[config.mk]
export PLATFORM = asap7
export DESIGN_NAME = cache_plru_tree
export DESIGN_NICKNAME = d
export VERILOG_FILES = /design/src/rtl/cache_plru_tree.sv
export SDC_FILE = /design/constraint.sdc
export NUM_CORES = 1
export LEC_CHECK = 0
export BUFFER_PORTS_ARGS = -buffer_cell BUFx2_ASAP7_75t_R
export CORE_ASPECT_RATIO = 0.7
export CORE_MARGIN = 1
export CORE_UTILIZATION = 65
export CORNER = TC
export DETAILED_ROUTE_END_ITERATION = 8
export GPL_ROUTABILITY_DRIVEN = 0
export GPL_TIMING_DRIVEN = 0
export MAX_ROUTING_LAYER = M5
export PLACE_DENSITY = 0.81
export SYNTH_ARGS = -nofsm -noshare
export SYNTH_HDL_FRONTEND = slang
export SYNTH_SLANG_ARGS = --single-unit
[constraint.sdc]
# times in ps, capacitances in fF
create_clock -name clk -period 640 [get_ports clk]
set_input_delay 0 -clock clk [delete_from_list [all_inputs] [get_ports clk]]
set_output_delay 0 -clock clk [all_outputs]
set_load 1 [all_outputs]
[src/rtl/cache_plru_tree.sv]
// Tree pseudo-LRU replacement state for a set-associative cache.
// Serves READ/TOUCH/FILL requests and a multi-cycle FLUSH sweep over all sets.
module cache_plru_tree #(
  parameter int unsigned WAYS     = 8,
  parameter int unsigned WAYS_REP = $clog2(WAYS),
  parameter int unsigned SETS     = 64,
  parameter int unsigned INDEX    = $clog2(SETS)
) (
  input  logic                clk,
  input  logic                rst_n,
  input  logic                req_valid,
  output logic                req_ready,
  input  logic [1:0]          req_op,
  input  logic [INDEX-1:0]    req_set,
  input  logic [WAYS_REP-1:0] req_way,
  output logic                rsp_valid,
  output logic [WAYS_REP-1:0] rsp_way,
  output logic [INDEX-1:0]    rsp_set,
  output logic                busy,
  output logic                flush_done
);

  localparam int unsigned NODES = WAYS - 1;
  localparam logic [1:0] OP_READ  = 2'b00;
  localparam logic [1:0] OP_TOUCH = 2'b01;
  localparam logic [1:0] OP_FILL  = 2'b10;
  localparam logic [1:0] OP_FLUSH = 2'b11;
  localparam logic [INDEX-1:0] LAST_SET = INDEX'(SETS - 1);

  typedef enum logic {S_IDLE, S_FLUSH} state_t;

  // Walk from the root: a set bit steers toward the lower ways.
  function automatic logic [WAYS_REP-1:0] victim_of(input logic [NODES-1:0] bits);
    logic [WAYS-1:0]     tree;
    logic [WAYS_REP-1:0] node;
    logic [WAYS_REP-1:0] way;
    logic                dir;
    tree = {1'b0, bits};
    node = '0;
    way  = '0;
    for (int unsigned lvl = 0; lvl < WAYS_REP; lvl++) begin
      dir  = ~tree[node];
      way  = WAYS_REP'({way, dir});
      node = WAYS_REP'({node, 1'b0}) + (dir ? WAYS_REP'(2) : WAYS_REP'(1));
    end
    return way;
  endfunction

  // Point every node on the way's path away from it.
  function automatic logic [NODES-1:0] mru_of(input logic [NODES-1:0] bits,
                                              input logic [WAYS_REP-1:0] way);
    logic [WAYS-1:0]     tree;
    logic [WAYS_REP-1:0] node;
    logic [WAYS_REP-1:0] path;
    logic                dir;
    tree = {1'b0, bits};
    node = '0;
    path = way;
    for (int unsigned lvl = 0; lvl < WAYS_REP; lvl++) begin
      dir        = path[WAYS_REP-1];
      path       = WAYS_REP'({path, 1'b0});
      tree[node] = dir;
      node       = WAYS_REP'({node, 1'b0}) + (dir ? WAYS_REP'(2) : WAYS_REP'(1));
    end
    return tree[NODES-1:0];
  endfunction

  state_t              state_q;
  state_t              state_d;
  logic [INDEX-1:0]    cnt_q;
  logic [NODES-1:0]    plru_q [SETS];
  logic [NODES-1:0]    cur_bits;
  logic [WAYS_REP-1:0] victim;
  logic [NODES-1:0]    touch_bits;
  logic [NODES-1:0]    fill_bits;
  logic                accept;

  assign accept     = req_valid && req_ready;
  assign cur_bits   = plru_q[req_set];
  assign victim     = victim_of(cur_bits);
  assign touch_bits = mru_of(cur_bits, req_way);
  assign fill_bits  = mru_of(cur_bits, victim);

  always_ff @(posedge clk) begin
    if (!rst_n) state_q <= S_IDLE;
    else        state_q <= state_d;
  end

  always_comb begin
    state_d = state_q;
    case (state_q)
      S_IDLE:  if (accept && req_op == OP_FLUSH) state_d = S_FLUSH;
      S_FLUSH: if (cnt_q == LAST_SET) state_d = S_IDLE;
      default: state_d = S_IDLE;
    endcase
  end

  always_comb begin
    req_ready = 1'b0;
    busy      = 1'b0;
    case (state_q)
      S_IDLE:  req_ready = 1'b1;
      S_FLUSH: busy      = 1'b1;
      default: req_ready = 1'b0;
    endcase
  end

  // Flush sweep owns the array; otherwise accepted TOUCH/FILL write their set.
  always_ff @(posedge clk) begin
    if (!rst_n) begin
      plru_q <= '{default: '0};
    end else if (state_q == S_FLUSH) begin
      plru_q[cnt_q] <= '0;
    end else if (accept && req_op == OP_TOUCH) begin
      plru_q[req_set] <= touch_bits;
    end else if (accept && req_op == OP_FILL) begin
      plru_q[req_set] <= fill_bits;
    end
  end

  always_ff @(posedge clk) begin
    if (!rst_n) begin
      cnt_q      <= '0;
      flush_done <= 1'b0;
    end else begin
      flush_done <= (state_q == S_FLUSH) && (cnt_q == LAST_SET);
      if (state_q == S_FLUSH)                    cnt_q <= cnt_q + INDEX'(1);
      else if (accept && req_op == OP_FLUSH)     cnt_q <= '0;
    end
  end

  // Response carries the pre-update victim; way/set hold when idle.
  always_ff @(posedge clk) begin
    if (!rst_n) begin
      rsp_valid <= 1'b0;
      rsp_way   <= '0;
      rsp_set   <= '0;
    end else begin
      rsp_valid <= accept && (req_op == OP_READ || req_op == OP_FILL);
      if (accept && (req_op == OP_READ || req_op == OP_FILL)) begin
        rsp_way <= victim;
        rsp_set <= req_set;
      end
    end
  end

endmodule
==> results of run 1 <==
-- stage by stage --
stage,instances,power (mW),hold WS (ps),cell area [um2],utilization (%)
after global routing,2675,1.70,4.52,355,69.2
after global placement,2613,1.09,48.5,344,67.0
after floorplan,2418,1.04,43.7,337,-
after detailed placement,2613,1.09,48.9,344,67.0
final,2675,1.69,4.24,355,69.2
after CTS,2675,1.67,1.85,355,69.2
-- worst max-delay path by stage --
stage	start	end	slack [ps]	cells after the start
4_1_cts	plru_q[261]	plru_q[247]	229	11
2_1_floorplan	req_set[0]	plru_q[219]	262	14
3_5_place_dp	req_set[1]	plru_q[210]	132	14
3_3_place_gp	req_set[1]	plru_q[231]	132	14
5_1_grt	plru_q[198]	plru_q[261]	213	12
6_report	req_set[1]	plru_q[238]	198	14
-- layout make-up --
class	instances	share of cell area [%]
Multi-Input combinational cell	1403	47.0
Sequential cell	466	38.2
Buffer	264	6.23
Inverter	285	3.52
Clock buffer	38	2.68
Tap cell	176	1.44
Timing Repair Buffer	39	0.800
Clock inverter	4	0.107
-- cell usage after synthesis, drive strengths merged, types with 17 or more instances --
master	instances
DFFHQN	466
INV	285
BUF	264
OAI22	254
AO32	193
AND2	175
OA22	106
NAND2	95
OR3	84
AO21	65
AO221	59
AOI21	44
OA211	43
AND3	40
NOR2	39
AO31	30
AND4	28
OR2	28
OR4	25
AOI211	20
OA21	17
-- power breakdown --
part / switching, mW / internal [mW] / total (mW)
registers: 0.00271 / 0.866 / 0.868
logic: 0.146 / 0.0552 / 0.202
clock network: 0.313 / 0.311 / 0.624
-- kinds of logic after synthesis --
| logic type | Yosys count | share of synthesized area [%] |
|---|---|---|
| AOI/OAI and AO/OA | 876 | 35.2 |
| buffers and inverters | 549 | 10.3 |
| and+or+nand+nor | 523 | 14.1 |
| DFF | 466 | 40.3 |
| xor gates and xnor gates | 4 | 0.194 |
-- cell usage in the layout (no fill, tap or decap), types with 3 or more instances in the layout --
| master | count |
|---|---|
| AOI22x1 | 9 |
| BUFx8 | 3 |
| AO21x1 | 65 |
| OA22x2 | 106 |
| AND4x1 | 25 |
| OA21x2 | 17 |
| DFFHQNx1 | 466 |
| BUFx4f | 22 |
| NOR3x1 | 4 |
| OA222x2 | 6 |
| OR2x2 | 28 |
| AO32x1 | 193 |
| BUFx10 | 3 |
| AOI21x1 | 44 |
| AO221x1 | 59 |
| AND3x1 | 40 |
| NAND2x1 | 93 |
| OA211x2 | 43 |
| INVx2 | 3 |
| BUFx6f | 22 |
| AOI211x1 | 20 |
| OAI21x1 | 12 |
| AND4x2 | 3 |
| OA33x2 | 7 |
| AND2x2 | 173 |
| BUFx3 | 25 |
| NOR2x1 | 38 |
| BUFx16f | 22 |
| INVx5 | 3 |
| OR4x1 | 25 |
| INVx1 | 282 |
| OAI22x1 | 254 |
| AOI221x1 | 5 |
| AO31x2 | 30 |
| OR3x1 | 83 |
| BUFx2 | 242 |
-- per-layer routing --
layer / up-vias / GRT usage [%] / part of all wire [%]
M1: 8991 / - / -
M2: 14800 / 52.6 / 27
M3: 4186 / 40.4 / 40
M4: 579 / 17.8 / 29
M5: 0 / 4.00 / 3.5
M6: 0 / - / 0
M7: - / - / 0
-- worst register-to-register path, stage delays in order, from the launching register on --
cell and delay [ps]:
DFFHQNx1 78, INVx1 49, BUFx2 51, NOR2x1 51
BUFx2 50, BUFx2 48, AO221x1 60, OAI22x1 26
-- flip-flops by register name, indices dropped and copies added, names as in the netlist --
| register | flops |
|---|---|
| rsp_way | 3 |
| plru_q | 448 |
| flush_done | 1 |
| state_q | 1 |
| rsp_valid | 1 |
| rsp_set | 6 |
| cnt_q | 6 |
-- repair_timing --
action                    in CTS  in global routing
hold endpoints to repair      34                  0
hold buffers                  20                  0
setup buffers                  0                  0
==> impl_metrics.csv, run 1 <==
group,metric,value,unit
status,status,"completed",
sta,clock-skew-final,13.0,ps
routing,route.vias.total,28600,
floorplan,core.rowCount,70,
sta,post-route-min-period,442,ps
synthesis,synth_fp_nets,2432,
pwr,p_leak,326,nW
synthesis,synthTopCellsByArea,"DFFHQNx1 40%, OAI22x1 11%, AO32x1 6.7%",
placement,pre_cts_ws,132,ps
synthesis,synth_flop_cell,"DFFHQNx1",
routing,antenna_left,0,
critical_path,critPathTopFamily,"buffers and inverters",
grt,grt_usage,30.2,%
clock_tree,path_clk_slew,20,ps
clock_tree,cts_made_buffers,24,
synthesis,syn_inst,2418,
critical_path,critical_path_class,"in -> reg",
min_path,worstHoldStart,"req_op[1]",
routing,wl_m2,3.39,mm
routing,vias_per_cell,10.7,
sta,finalHoldViolations,0,
grt,grt_start_max_net_pins,27,
synthesis,yosysSeqAreaShare,40.3,%
critical_path,critPathArrivalTime,527,ps
critical_path,cp.buffers_inverters,5,
critical_path,crit_path_top_delay_cell,"BUFx2",
critical_path,endpoint_kind,"register",
sta,fin_ws,198,ps
critical_path,rr_endpoint,"plru_q[127]",
routing,wl_m4,3.56,mm
routing,firstDrtPassIters,5,
critical_path,crit_path_start_kind,"input port",
floorplan,num_io_pins,27,
floorplan,die_y,21.1,um
placement,port_buffers,19,
floorplan,die_area,616,um2
sta,slew_viol_final,0,
clock_tree,cts-htree-levels,1,
floorplan,start_util,65.7,%
synthesis,yosys_warnings,1,
cells_and_area,areaGrowthSynthToFinish,5.29,%
clock_tree,cts_tree,"built",
placement,dp_hpwl,9.17,mm
cells_and_area,fillers,2506,
min_path,hold_path_class,"in -> reg",
synthesis,synthDistinctLibCells,47,
critical_path,worst_path_most_repeated_cell,"BUFx2",
routing,drcViolationCount,0,
sta,clock.fmax,2260,MHz
min_path,hold_end,"state_q",
min_path,whs_path_depth,6,
cells_and_area,layout-drive-gt1-share,31.1,%
critical_path,path_max_fanout,10,
routing,drt_iter0_drc,951,
clock_tree,cts_resized,0,
pwr,irDropWorstVdd,4.02,mV
floorplan,core_area,513,um2
routing,wl_m3,4.98,mm
synthesis,yosysTopAreaCellShare,40.3,%
grt,grt-ovfl-total,0,
critical_path,rrSetupSlack,203,ps
floorplan,die_w,29.2,um
routing,wl,12.4,mm
sta,rsz0062_at_grt,"no",
synthesis,synth-seq-cells,466,
sta,setup_viol,0,
synthesis,syn_area,337,um2
flow_run,maxCapViolations,0,
cells_and_area,fin_nets,2497,
sta,min_period_over_period,69.1,%
critical_path,reg2reg_from,"state_q",
cells_and_area,multiInputGateArea,167,um2
critical_path,slowest_delay,65,ps
routing,routedWlPerCell,4.62,um
clock_tree,root_buffer,"BUFx8",
synthesis,synth_largest_area_cell,"DFFHQNx1",
grt,grt_pass1_wl,16.5,mm
cells_and_area,insertedDiodeCount,0,
sta,setup_tns,0,ps
clock_tree,cts_buffer_depth,3,
clock_tree,numClockSinks,466,
synthesis,avgSynthCellArea,0.140,um2
critical_path,cp.required,725,ps
critical_path,path_cells,"BUFx2, BUFx6f, AND2x4, NAND2x1, BUFx2, OA211x2, AO31x2, AND4x2, AND2x4, AO21x1, BUFx3, BUFx2, AO32x1, AND2x2",
cells_and_area,seq_area,136,um2
critical_path,reg2regPathDepth,7,
synthesis,async_flop_share,0,%
pwr,p_per_area,4770,nW/um2
clock_tree,insertion_delay,105,ps
sta,max_slew.worst_pin.slew,123,ps
sta,slew_headroom,61.7,%
grt,grt_pass1_vias,23000,
(Power assumes the default switching activity.)
==> run 2, diff against run 1 <==
- ABC_AREA: default -> 1
- CORE_UTILIZATION: 65 -> 58
- PLACE_DENSITY: 0.81 -> 0.76
- clock period: 640 -> 378 ps (I/O delays scaled with it)
==> run 2 against run 1 <==
Compared with the run above: the run now ends with negative setup slack unresolved; sequential power is 69% higher; register-to-register slack worse by 270 ps; sequential share of layout area is 13 points lower; die area is 55% higher; critical endpoint is now plru_q[267]; highest routed layer unchanged.
==> impl_metrics.csv, run 2 <==
group,metric,value,unit
sta,clock-skew-final,12.6,ps
clock_tree,root_buffer,"BUFx8",
grt,grt-ovfl-total,0,
synthesis,synth-seq-cells,466,
synthesis,yosys_warnings,1,
cells_and_area,layout_commonest_cell,"NAND2x1",
critical_path,worst_path_most_repeated_cell,"NAND2x1",
sta,setup_tns,-18569,ps
sta,fin_ws,-62.5,ps
critical_path,critical_path_class,"reg -> reg",
routing,wl_m3,7.23,mm
cells_and_area,areaGrowthSynthToFinish,9.51,%
sta,slew_headroom,46.8,%
placement,placedInstanceArea,493,um2
routing,firstDrtPassIters,6,
min_path,hold_path_class,"in -> reg",
synthesis,synth_largest_area_cell,"DFFHQNx1",
clock_tree,path_clk_slew,20,ps
floorplan,die_y,26.2,um
routing,routedWlPerCell,3.83,um
pwr,power.total,3.21,mW
placement,dp_hpwl,12.8,mm
clock_tree,cts-htree-levels,1,
critical_path,critPathTopFamily,"simple AND/OR/NAND/NOR gates",
clock_tree,cts_buffer_depth,3,
cells_and_area,insertedDiodeCount,0,
synthesis,synth_fp_nets,4398,
floorplan,die_area,957,um2
sta,slew_viol_final,0,
grt,grt_pass1_wl,24.4,mm
critical_path,cp.buffers_inverters,4,
critical_path,slowest_delay,58,ps
sta,setup_viol,451,
critical_path,endpoint_kind,"register",
sta,clock.fmax,2270,MHz
sta,rsz0062_at_grt,"yes",
synthesis,async_flop_share,0,%
floorplan,start_util,58.4,%
critical_path,path_max_fanout,6,
synthesis,yosysTopAreaCellShare,28.1,%
synthesis,synthDistinctLibCells,39,
sta,max_slew.worst_pin.slew,170,ps
cells_and_area,final_area,531,um2
placement,pre_cts_ws,-150,ps
critical_path,crit_path_start_kind,"register",
cells_and_area,fin_nets,4552,
cells_and_area,largest_reg_flops,448,
critical_path,cp.required,477,ps
flow_run,maxCapViolations,0,
grt,grt_usage,28.9,%
floorplan,num_io_pins,27,
sta,post-route-min-period,441,ps
grt,grt_pass1_vias,33700,
floorplan,core_area,829,um2
sta,min_period_over_period,117,%
cells_and_area,layout-drive-gt1-share,23.4,%
status,violations,"negative setup slack",
routing,drcViolationCount,0,
synthesis,synth_flop_cell,"DFFHQNx1",
critical_path,path_cells,"NAND2x1, NAND3x1, INVx1, NOR2x1, AOI21x1, NOR2x1, NAND2x1, NOR2x2, BUFx3, NAND2x1, AND3x4, NOR2x2, BUFx6f, BUFx6f, AO21x1, AND2x2",
sta,finalHoldViolations,0,
pwr,p_leak,558,nW
synthesis,syn_area,484,um2
status,status,"finished with violations",
routing,antenna_left,0,
critical_path,crit_path_top_delay_cell,"DFFHQNx1",
routing,route.vias.total,42200,
synthesis,avgSynthCellArea,0.111,um2
floorplan,die_w,36.5,um
cells_and_area,layout_common_cells,"743 x NAND2x1, 626 x AOI21x1, 618 x INVx1, 466 x DFFHQNx1, 341 x AND2x2",
synthesis,yosysSeqAreaShare,28.1,%
routing,vias_per_cell,8.83,
floorplan,core.rowCount,89,
placement,port_buffers,23,
pwr,p_per_area,6050,nW/um2
clock_tree,cts_made_buffers,26,
routing,wl,18.3,mm
clock_tree,numClockSinks,466,
synthesis,synthTopCellsByArea,"DFFHQNx1 28%, AOI21x1 15%, NAND2x1 14%",
routing,wl_m4,4.73,mm
cells_and_area,regMostFlops,"plru_q",
clock_tree,cts_tree,"built",
pwr,irDropWorstVdd,4.00,mV
critical_path,critPathArrivalTime,539,ps
synthesis,synth_most_common_cell,"NAND2x1",
clock_tree,insertion_delay,109,ps
synthesis,syn_inst,4384,
synthesis,synthTopCellsByCount,"796 x NAND2x1, 635 x INVx1, 626 x AOI21x1",
routing,drt_iter0_drc,957,
cells_and_area,reg_top3,"plru_q (448), cnt_q (6), rsp_set (6)",
grt,grt_start_max_net_pins,25,
routing,wl_m2,5.79,mm
cells_and_area,post-route-util,64.0,%
## run 2: cell count changes in the layout (fill, tap and decap cells not counted), moves of 168 or more
cell,previous run,this run
OAI21x1,12,240
AO32x1,193,14
OAI22x1,254,3
AOI21x1,44,626
NAND2x1,93,743
NOR2x1,38,247
AND2x2,173,341
INVx1,282,618
## run 2: metal layers
metal  vias up  part of all wire (%)  GRT usage, %
M1       14200                     -             -
M3        5265                    39          37.9
M5           0                   3.1          3.45
M4         564                    26          16.8
M7           -                     0             -
M2       22200                    32          51.5
M6           0                     0             -
## run 2: repair_timing
action,4_1_cts,5_1_grt
cloned,24,5
hold buffers,24,0
setup endpoints to repair,451,451
resized for setup,317,58
hold endpoints to repair,112,0
pin swaps,52,22
setup buffers,67,14
## run 2: final cells by class
cell class	count	area, um2
Buffer	309	35.4
Clock buffer	37	10.4
Clock inverter	11	1.17
Fill cell	4554	299
Inverter	640	28.4
Multi-Input combinational cell	2943	296
Sequential cell	466	136
Tap cell	223	6.50
Timing Repair Buffer	152	16.8
## run 2: cells by family (layout without fill, tap and decap cells)
kind of cell / after synthesis / count (layout) / share of synthesized area, %
flip-flops: 466 / 466 / 28.1
AND/OR/NAND/NOR: 1722 / 1723 / 31.7
AO/OA/AOI/OAI: 1220 / 1220 / 28.1
buffers and inverters: 976 / 1149 / 12.2
## run 2: where the power goes
part / internal [mW] / leakage [nW] / switching [mW]
registers: 1.46 / 102 / 0.00354
clock network: 0.597 / 17.4 / 0.580
logic: 0.175 / 438 / 0.389
## run 2: metrics by stage
step | hold WS [ps] | instances
final | 8.54 | 4781
after global routing | 6.05 | 4781
after CTS | 2.81 | 4766
after detailed placement | 38.8 | 4630
after global placement | 38.9 | 4630
after floorplan | 10.8 | 4384
## run 2: path summary, 6_finish.rpt
path / start / endpoint / slack [ps] / cells after the start
setup reg to reg: plru_q[217] / plru_q[267] / -63 / 16
setup / recovery: plru_q[217] / plru_q[267] / -63 / 16
hold reg to reg: plru_q[308] / plru_q[308] / 68 / 2
hold / removal: req_way[1] / plru_q[380] / 9 / 6
## run 2: worst register-to-register path, stage by stage, from the launching register on
cell      delay (ps)
DFFHQNx1          58
NAND2x1           21
NAND3x1           16
INVx1             15
NOR2x1            13
AOI21x1           28
NOR2x1            22
NAND2x1           23
NOR2x2            30
BUFx3             29
NAND2x1           14
AND3x4            32
NOR2x2            22
BUFx6f            35
BUFx6f            34
AO21x1            23
AND2x2            19
==> run 3, diff against run 2 <==
- RECOVER_POWER: default -> 100
==> run 3 against run 2 <==
Compared with the run above: the flow still finishes with violations (negative setup slack); sequential share of layout area about the same; utilization is essentially flat; sequential cell count unchanged; design area barely moved; wire length is essentially flat; critical path depth did not move; via count about the same; register-to-register slack about the same.
==> impl_metrics.csv, run 3 (synthesis results as in run 2) <==
group,metric,value,unit
status,status,"finished with violations",
status,violations,"negative setup slack",
routing,vias_per_cell,8.83,
cells_and_area,reg_top3,"plru_q (448), cnt_q (6), rsp_set (6)",
routing,antenna_left,0,
min_path,hold_path_class,"in -> reg",
critical_path,rr_endpoint,"plru_q[267]",
critical_path,reg2reg_from,"plru_q[49]",
critical_path,endpoint_kind,"register",
sta,post-route-min-period,440,ps
cells_and_area,regMostFlops,"plru_q",
pwr,power.total,3.21,mW
sta,clock-skew-final,12.5,ps
routing,wl,18.3,mm
grt,grt_pass1_vias,33700,
placement,dp_hpwl,12.8,mm
cells_and_area,insertedDiodeCount,0,
critical_path,worstSetupEndpoint,"plru_q[267]",
floorplan,core.rowCount,89,
critical_path,critical_path_class,"reg -> reg",
clock_tree,numClockSinks,466,
floorplan,die_y,26.2,um
cells_and_area,layout_commonest_cell,"NAND2x1",
clock_tree,root_buffer,"BUFx8",
routing,firstDrtPassIters,7,
clock_tree,cts_tree,"built",
cells_and_area,fillers,4555,
sta,rsz0062_at_grt,"yes",
grt,grt_pass1_wl,24.4,mm
sta,fin_ws,-61.8,ps
floorplan,die_area,957,um2
sta,finalHoldViolations,0,
routing,routedWlPerCell,3.83,um
placement,port_buffers,23,
clock_tree,insertion_delay,109,ps
critical_path,path_max_fanout,6,
critical_path,critPathArrivalTime,535,ps
pwr,irDropWorstVdd,4.00,mV
cells_and_area,areaGrowthSynthToFinish,9.49,%
floorplan,core_area,829,um2
grt,grt_usage,28.9,%
routing,drcViolationCount,0,
grt,grt-ovfl-total,0,
clock_tree,cts-htree-levels,1,
sta,slew_viol_final,0,
critical_path,crit_path_start,"plru_q[49]",
sta,clock.fmax,2270,MHz
critical_path,cp.required,473,ps
flow_run,maxCapViolations,0,
clock_tree,cts_buffer_depth,3,
cells_and_area,largest_reg_flops,448,
clock_tree,path_clk_slew,22,ps
critical_path,rrSetupSlack,-62,ps
sta,setup_viol,452,
pwr,p_per_area,6050,nW/um2
floorplan,num_io_pins,27,
clock_tree,cts_made_buffers,26,
critical_path,crit_path_start_kind,"register",
critical_path,reg2regPathDepth,16,
routing,drt_iter0_drc,957,
sta,min_period_over_period,116,%
pwr,p_leak,557,nW
routing,route.vias.total,42200,
floorplan,die_w,36.5,um
floorplan,start_util,58.4,%
cells_and_area,fin_nets,4552,
cells_and_area,post-route-util,64.0,%
cells_and_area,layout_common_cells,"743 x NAND2x1, 626 x AOI21x1, 618 x INVx1, 466 x DFFHQNx1, 341 x AND2x2",
cells_and_area,layout-drive-gt1-share,23.4,%
grt,grt_start_max_net_pins,25,
sta,slew_headroom,46.8,%
sta,max_slew.worst_pin.slew,170,ps
run 3: cell count changes in the layout (fill, tap and decap cells not counted):
cell    before  now
BUFx3      107  105
BUFx6f      83   82
BUFx2      189  192
run 3: power breakdown:
part           switching [mW]  internal, mW  leakage, nW
clock                   0.580         0.597         17.4
combinational           0.389         0.175          438
sequential            0.00349          1.46          102
run 3: worst max-delay path, stage by stage, from the launching register on:
cell      delay, ps
DFFHQNx1         59
NOR2x1           19
INVx1            15
AOI21x1          15
OAI21x1          13
AOI21x1          15
NOR2x1           24
NAND2x1          28
NOR2x2           29
BUFx3            27
NAND2x1          14
AND3x4           31
NOR2x2           21
BUFx6f           31
BUFx6f           27
AO21x1           22
AND2x2           19
run 3: how the worst min path moves through the flow:
stage / startpoint / slack [ps] / depth (start not counted) / endpoint
floorplan: req_set[3] / 11 / 1 / rsp_set[3]
global placement: req_set[5] / 39 / 2 / rsp_set[5]
detailed placement: req_set[5] / 39 / 2 / rsp_set[5]
CTS: req_op[1] / 3 / 7 / cnt_q[2]
global route: req_op[1] / 6 / 7 / cnt_q[2]
finish: req_way[1] / 9 / 6 / plru_q[380]
run 3: final cells by class:
class / instances / area, um2 / area share (%)
tap: 223 / 6.50 / 1.23
timing repair buffer: 152 / 16.7 / 3.15
clock buffer: 37 / 10.4 / 1.97
buffer: 309 / 35.3 / 6.66
sequential: 466 / 136 / 25.6
clock inverter: 11 / 1.17 / 0.220
multi-input combinational: 2943 / 296 / 55.8
inverter: 640 / 28.4 / 5.36
run 3: per-layer routing:
metal | vias to the layer above | routed length, um | track usage (%)
M1 | 14200 | - | -
M2 | 22200 | 5770 | 51.5
M3 | 5271 | 7220 | 37.9
M4 | 568 | 4750 | 16.8
M5 | 0 | 583 | 3.45
M6 | 0 | 0 | -
M7 | - | 0 | -
run 3: timing repair:
| item | CTS | global route |
|---|---|---|
| gates resized for setup | 317 | 58 |
| setup buffers | 67 | 14 |
| hold buffers | 24 | 0 |
| endpoints found under the setup margin | 451 | 451 |
| endpoints found under the hold margin | 112 | 0 |
| pin swaps | 52 | 22 |
| gates cloned | 24 | 5 |
run 3: through the flow:
step	instance area, um2	hold slack, ps	TNS, ps	setup WS (ps)	std cells
2_1_floorplan	485	10.8	-212	-3.48	4384
3_3_place_gp	493	38.9	-51650	-148	4630
3_5_place_dp	493	38.8	-51645	-150	4630
4_1_cts	527	2.81	-9162	-34.8	4766
5_1_grt	530	6.05	-19009	-58.9	4781
6_report	530	8.50	-18586	-61.8	4781
